## src/rtl/seq_shifter.sv

```systemverilog
// seq_shifter: iterative shifter that replaces a full barrel shifter.
// Supports SLL, SRL, SRA and ROR on a WIDTH-bit operand under a
// start/busy/done handshake. By default it moves one bit position per clock.
// Optional build macro SEQ_SHIFTER_FAST_EN: each clock moves up to four
// positions, so long shifts finish in about a quarter of the cycles.
module seq_shifter #(
  parameter int WIDTH   = 32,
  parameter int SHAMT_W = 5
) (
  input  logic               clk,
  input  logic               rst_n,
  input  logic               start,
  input  logic [1:0]         mode,
  input  logic [SHAMT_W-1:0] shamt,
  input  logic [WIDTH-1:0]   In,
  output logic [WIDTH-1:0]   Out,
  output logic               busy,
  output logic               done
);

  typedef enum logic [1:0] {
    IDLE  = 2'b00,
    SHIFT = 2'b01,
    DONE  = 2'b10
  } state_t;

  localparam logic [1:0] M_SLL = 2'b00;
  localparam logic [1:0] M_SRL = 2'b01;
  localparam logic [1:0] M_SRA = 2'b10;
  localparam logic [1:0] M_ROR = 2'b11;

  // Largest useful shift amount; larger requests are clamped to this value.
  localparam logic [SHAMT_W-1:0] MAX_AMT = SHAMT_W'(WIDTH - 1);

  state_t             state_q, state_d;
  logic [WIDTH-1:0]   out_q, out_d;
  logic [SHAMT_W-1:0] count_q, count_d;
  logic [1:0]         mode_q, mode_d;

  // Single-position shift according to the operation code.
  function automatic logic [WIDTH-1:0] shift_one(input logic [WIDTH-1:0] v,
                                                 input logic [1:0]       m);
    logic signed [WIDTH-1:0] sv;
    logic [WIDTH-1:0]        r;
    sv = v;
    case (m)
      M_SLL:   r = {v[WIDTH-2:0], 1'b0};
      M_SRL:   r = {1'b0, v[WIDTH-1:1]};
      M_SRA:   r = sv >>> 1;
      M_ROR:   r = {v[0], v[WIDTH-1:1]};
      default: r = v;
    endcase
    return r;
  endfunction

  // Clamp the requested amount to WIDTH-1.
  function automatic logic [SHAMT_W-1:0] clamp_amt(input logic [SHAMT_W-1:0] a);
    logic [SHAMT_W-1:0] r;
    if (int'(a) > WIDTH - 1) r = MAX_AMT;
    else                     r = a;
    return r;
  endfunction

`ifdef SEQ_SHIFTER_FAST_EN
  logic [SHAMT_W-1:0] step;

  // Positions to move this cycle: min(count, 4).
  function automatic logic [SHAMT_W-1:0] step_amt(input logic [SHAMT_W-1:0] c);
    logic [SHAMT_W-1:0] r;
    if (int'(c) > 4) r = SHAMT_W'(4);
    else             r = c;
    return r;
  endfunction

  // Apply the single-position rule k times (k <= 4).
  function automatic logic [WIDTH-1:0] shift_k(input logic [WIDTH-1:0]   v,
                                               input logic [1:0]         m,
                                               input logic [SHAMT_W-1:0] k);
    logic [WIDTH-1:0] r;
    r = v;
    for (int i = 0; i < 4; i++) begin
      if (i < int'(k)) r = shift_one(r, m);
    end
    return r;
  endfunction
`endif

  // Next-state and next-datapath logic for the IDLE/SHIFT/DONE sequencer.
  always_comb begin
    state_d = state_q;
    out_d   = out_q;
    count_d = count_q;
    mode_d  = mode_q;
`ifdef SEQ_SHIFTER_FAST_EN
    step    = '0;
`endif
    case (state_q)
      IDLE: begin
        if (start) begin
          out_d   = In;
          mode_d  = mode;
          count_d = clamp_amt(shamt);
          state_d = SHIFT;
        end
      end
      SHIFT: begin
        if (count_q == '0) begin
          // Out already holds the final result; just announce it.
          state_d = DONE;
        end else begin
`ifdef SEQ_SHIFTER_FAST_EN
          step    = step_amt(count_q);
          out_d   = shift_k(out_q, mode_q, step);
          count_d = count_q - step;
`else
          out_d   = shift_one(out_q, mode_q);
          count_d = count_q - SHAMT_W'(1);
`endif
        end
      end
      DONE: begin
        // Starts arriving here are deliberately ignored.
        state_d = IDLE;
      end
      default: begin
        state_d = IDLE;
      end
    endcase
  end

  // State and datapath registers; reset clears everything, abandoning any shift.
  always_ff @(posedge clk or negedge rst_n) begin
    if (!rst_n) begin
      state_q <= IDLE;
      out_q   <= '0;
      count_q <= '0;
      mode_q  <= M_SLL;
    end else begin
      state_q <= state_d;
      out_q   <= out_d;
      count_q <= count_d;
      mode_q  <= mode_d;
    end
  end

  assign Out  = out_q;
  assign busy = (state_q != IDLE);
  assign done = (state_q == DONE);

endmodule

```

## config.mk

```make
export PLATFORM = asap7
export DESIGN_NAME = seq_shifter
export DESIGN_NICKNAME = d
export VERILOG_FILES = /design/src/rtl/seq_shifter.sv
export SDC_FILE = /design/constraint.sdc
export NUM_CORES = 1
export LEC_CHECK = 0
export ABC_CLOCK_PERIOD_IN_PS = 390
export BUFFER_PORTS_ARGS = -buffer_cell BUFx2_ASAP7_75t_R
export CORE_MARGIN = 2
export CORE_UTILIZATION = 55
export CORNER = WC
export CTS_BUF_LIST = BUFx8_ASAP7_75t_R BUFx16f_ASAP7_75t_R
export CTS_CLUSTER_DIAMETER = 8
export DETAILED_ROUTE_END_ITERATION = 10
export PLACE_DENSITY = 0.82
export SYNTH_ARGS = -nofsm -noshare
export SYNTH_HDL_FRONTEND = slang
export SYNTH_SLANG_ARGS = --single-unit
```

## constraint.sdc

```tcl
# times in ps, capacitances in fF
create_clock -name clk -period 390 [get_ports clk]
set_input_delay 117 -clock clk [delete_from_list [all_inputs] [get_ports clk]]
set_output_delay 117 -clock clk [all_outputs]
set_load 2 [all_outputs]
```

==> impl_metrics.ini, run 1 <==
[outcome]
run_status = complete, but fails checks
failed_checks = negative setup slack

[finish]
post_route_cells_drive_above_1_share_pct = 41.9
layout_commonest_cell = AO21x1
fin_nets = 511
layout-area-overhead-vs-synth_pct = 24.3
most-common-layout-cells = AO21x1, BUFx2, OA21x2
antenna-diode-count = 0
n_fill_cell = 444
final_cell_count_no_fill = 534
sequential_cell_area_um2 = 15.5
multi_input_area_um2 = 23.0

[setup_path]
crit_path_max_fanout = 4
critical_path.max_stage_delay_ps = 104
critical_path_required_ps = 273
worst_path_max_delay_cell = DFFASRHQNx1
crit_family = flip-flops
crit_path_end_kind = output pin
cp_cell_sequence = BUFx10 > AND2x4 > BUFx6f
startpoint_type = flip-flop
path_buf_inv = 2
type_of_the_setup_path_with_the_least_slack = reg -> out
timing.critical_path.arrival_ps = 276

[synthesis]
post_synthesis_adder_cell_area_fraction_pct = 0
yosysTopAreaCell = DFFASRHQNx1
ys_ff_latch = 41
synth.distinct_cells = 30
synth_comb_area_leader = compound AO/OA/AOI/OAI gates
synthesized_instance_count = 346
synth-compound-area-share_pct = 46.4
post_synth_and_or_nand_nor_area_fraction_pct = 6.33
yosysWarningCount = 1
synth.area.top_cells = DFFASRHQNx1, AO21x1, OA21x2, OAI21x1, INVx1
synth_xor_xnor_area_share_pct = 0
post-synth-top-area-fraction_pct = 35.9
post_synth_instance_area_um2 = 43.3
syn-mean-instance-area_um2 = 0.125
seq_total_area_yosys_pct = 35.9

[cts]
clkTransAtPathRegs_ps = 24
tritoncts_clock_tree = done
root_buffer = BUFx8
skew_pair_late_insertion_delay_ps = 67
clock_path_buffers = 2
cts_made_buffers = 5
cts_num_sinks = 41
cts.hold.buffers_added = 0
cts_max_level = 2

[placement]
dp_slack_ps = 5.55
gp_congestion = 0.566
number_of_buffers_added_on_ports = 75
post-dp-hpwl_um = 806
placed_cells_incl_taps = 519

[timing]
final_min_period_over_clock_period_pct = 101
upper_clock_frequency_limit_mhz = 2540
fin_ws_ps = -3.36
clock_skew_ps = 2.93
hold_slack_ps = 68.9
maxSlewViolCount = 0
worst-slew-pin-transition_ps = 144
finalSetupViolations = 1
sum_neg_setup_slack_ps = -3.36
grt_setup_unrepaired = true
final.min_clock_period_ps = 393
relSlewSlack_pct = 55.1
hold_violations = 0

[routing]
postRouteAntennaNets = 0
via_count = 3642
post-route-drc-count = 0
route.detailed.vias_per_inst = 6.82
detailedRoute.firstIterationViolations = 62
wirelength_um = 1090
drt_first_pass_iters = 2
detail_route.wl_per_cell_um = 2.04

[pwr]
sw_ratio_pct = 40.0
netSwitchingPower_mw = 0.369
total_leakage_power_nw = 634
p_comb_share_pct = 68.1
pwr-share-clk_pct = 7.2
power_per_cell_area_mw_per_mm2 = 17100
internal_power_of_the_cells_mw = 0.554
ir_worst_vdd_mv = 4.53
share_seq_of_total_power_pct = 24.7

[global_routing]
grt_use_total_pct = 7.90
maximum_number_of_pins_on_one_net_before_global_route_repair = 26
first_global_vias = 3348
global_route_wire_length_before_repair_um = 1720
grt_overflow_total = 0

[floorplan]
die_y_um = 12.9
core.rowCount = 32
floorplan.core_area_um2 = 76.0
initial_utilization_pct = 56.9
pin_count = 76
chipWidth_um = 12.9
dieArea_um2 = 166

[flow_run]
max-cap-violations = 0

[worst_hold_path]
hold_class = in -> async
-- cells by family (layout without fill, tap and decap cells) --
family,after synthesis,in the layout
AO/OA/AOI/OAI,203,203
buffers and inverters,75,159
flip-flops,41,41
AND/OR/NAND/NOR,26,26
other,1,41
-- what timing repair did --
| item | in CTS | in global routing |
|---|---|---|
| endpoints found under the setup margin | 2 | 15 |
| gates cloned | 2 | 0 |
| resized for setup | 10 | 6 |
| setup buffers | 4 | 1 |
-- Yosys cell counts (all sizes together) --
cell type,instances
AO21,97
OA21,65
INV,42
DFFASRHQN,41
BUF,33
OAI21,31
NAND2,5
AND2,4
AND3,4
OA211,4
OR3,4
AND4,3
AOI21,2
NAND3,2
NOR2,2
OA22,2
AO31,1
OAI22,1
OR2,1
OR4,1
TIEHI,1
-- through the flow --
| step | util (%) | total power [mW] | area [µm²] |
|---|---|---|---|
| floorplan | - | 0.745 | 45.1 |
| CTS | 70.5 | 0.921 | 53.6 |
| global placement | 68.1 | 0.833 | 51.8 |
| global route | 70.8 | 0.960 | 53.8 |
| detailed placement | 68.1 | 0.840 | 51.8 |
| finish | 70.8 | 0.923 | 53.8 |
-- final cells by class --
cell class / count / share of cell area, %
Inverter: 42 / 3.57
Tap cell: 64 / 3.47
Timing Repair Buffer: 109 / 16.2
Clock buffer: 5 / 1.62
Tie cell: 41 / 3.33
Clock inverter: 3 / 0.244
Multi-Input combinational cell: 229 / 42.6
Sequential cell: 41 / 28.9
-- per-layer routing --
layer	GRT usage [%]	vias to the layer above	routed length, µm
M7	0	-	0
M6	0	0	0
M5	2.00	0	43
M4	3.13	43	160
M1	-	1394	-
M3	15.8	293	524
M2	17.5	1912	363
-- worst paths after layout --
check	from	to	slack, ps	depth (start not counted)
setup / recovery	state_q[0]	done	-3	3
hold / removal	rst_n	Out[1]	69	1
setup reg to reg	state_q[0]	Out[16]	11	7
hold reg to reg	count_q[3]	count_q[3]	82	1
max in group asynchronous	rst_n	Out[24]	216	2
min in group clk	mode[0]	mode_q[0]	81	2
-- power by group through the flow --
| stage | combinational, mW | clock (mW) | sequential (mW) |
|---|---|---|---|
| 3_5_place_dp | 0.609 | 0 | 0.231 |
| 4_1_cts | 0.627 | 0.0669 | 0.228 |
| 2_1_floorplan | 0.519 | 0 | 0.226 |
| 6_report | 0.629 | 0.0666 | 0.228 |
| 3_3_place_gp | 0.603 | 0 | 0.230 |
| 5_1_grt | 0.659 | 0.0699 | 0.232 |
-- sequential cells by signal, indices dropped and copies added, names as in the netlist --
name / cells
count_q: 5
Out: 32
state_q: 2
mode_q: 2
No activity file was read; power rests on OpenSTA's default activity.
==> run 2: changes to the inputs <==
- CORE_UTILIZATION: 55 -> 50
- PLACE_DENSITY: 0.82 -> 0.75
==> run 2 against run 1 <==
Net effect: the run now ends clean; critical path depth is the same; cell count grew 1.7%; sequential cell count is the same; clock skew grew 0.56 ps; global-route usage shrank 0.33 points; cell area grew 2.3%; sequential power is essentially flat; worst setup slack gained 3.8 ps; combinational power grew 3%; non-clock buffer count grew 7; largest cell class unchanged.
==> impl_metrics.ini, run 2 (synthesis gave the netlist of run 1 again) <==
[setup_path]
critical_path_required_ps = 273
crit_path_end_kind = output pin
cp_cell_sequence = BUFx10 > AND2x4 > BUFx6f
type_of_the_setup_path_with_the_least_slack = reg -> out
worst_path_max_delay_cell = DFFASRHQNx1
crit_path_max_fanout = 4
timing.critical_path.arrival_ps = 273
critical_path.max_stage_delay_ps = 101
startpoint_type = flip-flop
ff2ff_path_depth = 6

[flow_run]
max-cap-violations = 0

[finish]
layout-area-overhead-vs-synth_pct = 27.2
fin_nets = 518
sequential_cell_area_um2 = 15.5
final_cell_count_no_fill = 543
antenna-diode-count = 0
multi_input_area_um2 = 22.9
number_of_flip_flops_under_the_largest_register_name = 32
n_fill_cell = 458
post_route_cells_drive_above_1_share_pct = 43.2
layout_commonest_cell = AO21x1
most-common-layout-cells = AO21x1, BUFx2, OA21x2

[global_routing]
grt_use_total_pct = 7.57
maximum_number_of_pins_on_one_net_before_global_route_repair = 34
first_global_vias = 3389
global_route_wire_length_before_repair_um = 1780
grt_overflow_total = 0

[timing]
maxSlewViolCount = 0
final_min_period_over_clock_period_pct = 99.9
upper_clock_frequency_limit_mhz = 2570
relSlewSlack_pct = 59.3
grt_setup_unrepaired = true
hold_violations = 0
final.min_clock_period_ps = 390
finalSetupViolations = 0
clock_skew_ps = 3.48
fin_ws_ps = 0.389
worst-slew-pin-transition_ps = 130

[pwr]
total_leakage_power_nw = 675
power_per_cell_area_mw_per_mm2 = 17200
ir_worst_vdd_mv = 4.96

[routing]
post-route-drc-count = 0
amount_of_wire_on_m4_after_detailed_routing_um = 163
detail_route.wl_per_cell_um = 2.12
drt_first_pass_iters = 2
postRouteAntennaNets = 0
highest_layer = M5
via_count = 3794
wl_m3_um = 555
m2Wirelength_um = 405
detailedRoute.firstIterationViolations = 117
route.detailed.vias_per_inst = 6.99
wirelength_um = 1150

[cts]
root_buffer = BUFx8
cts_made_buffers = 5
clock_path_buffers = 2
skew_pair_late_insertion_delay_ps = 69
tritoncts_clock_tree = done
clkTransAtPathRegs_ps = 25
cts_num_sinks = 41
cts_max_level = 2
cts.hold.buffers_added = 0

[floorplan]
core.rowCount = 33
floorplan.core_area_um2 = 82.3
die_y_um = 13.3
initial_utilization_pct = 52.6
pin_count = 76
chipWidth_um = 13.3
dieArea_um2 = 177

[placement]
number_of_buffers_added_on_ports = 75
dp_slack_ps = 14.8
post-dp-hpwl_um = 819
gp_congestion = 0.563
placed_cells_incl_taps = 519

[outcome]
run_status = finished clean

[worst_hold_path]
hold_class = in -> async
-- run 2: final timing paths --
kind                                  from    endpoint  slack, ps
worst min register to register  count_q[3]  count_q[3]         88
worst max register to register  state_q[0]     Out[31]          5
min in group clk                   mode[1]   mode_q[1]         77
worst min-delay path                 rst_n      Out[8]         59
worst max-delay path            state_q[0]        done        0.4
max in group asynchronous            rst_n     Out[25]        222
-- run 2: timing repair --
item | 4_1_cts | 5_1_grt
cloned | 1 | 6
endpoints found under the setup margin | 2 | 38
pin swaps | 0 | 2
resized for setup | 10 | 21
setup buffers | 6 | 4
-- run 2: area by class of cell --
class                           instances  area share [%]
Clock buffer                            5            1.59
Sequential cell                        41            28.2
Tap cell                               66            3.49
Timing Repair Buffer                  116            18.1
Inverter                               42            3.49
Clock inverter                          3           0.291
Tie cell                               41            3.26
Multi-Input combinational cell        229            41.6
-- run 2: metrics by stage --
stage                     area (µm²)  utilization (%)  TNS (ps)  hold WS (ps)  total power, mW
after detailed placement        51.6             62.7         0          86.5            0.838
after global routing            55.1             66.9     -16.0          59.9            0.986
after CTS                       53.6             65.1     -51.5          61.2            0.919
final                           55.1             66.9         0          59.4            0.946
after global placement          51.6             62.7         0          84.6            0.830
after floorplan                 45.1                -         0          78.1            0.745
-- run 2: layer usage --
layer	vias up	GRT usage, %
M5	0	1.63
M6	0	0
M2	2037	17.0
M4	43	3.17
M3	306	15.0
M7	-	0
M1	1408	-
-- run 2: worst max-delay path, delay by kind of cell (launching register included) --
family	cells	cell delay (ps)
buf+inv	2	72
simple gates	1	30
flops	1	101
-- run 2: where the power goes --
part | total, mW | internal, mW | leakage (nW) | switching (mW)
registers | 0.229 | 0.180 | 97.5 | 0.0489
clock network | 0.0688 | 0.0356 | 18.3 | 0.0332
logic | 0.648 | 0.353 | 559 | 0.295
total | 0.946 | 0.569 | 675 | 0.377
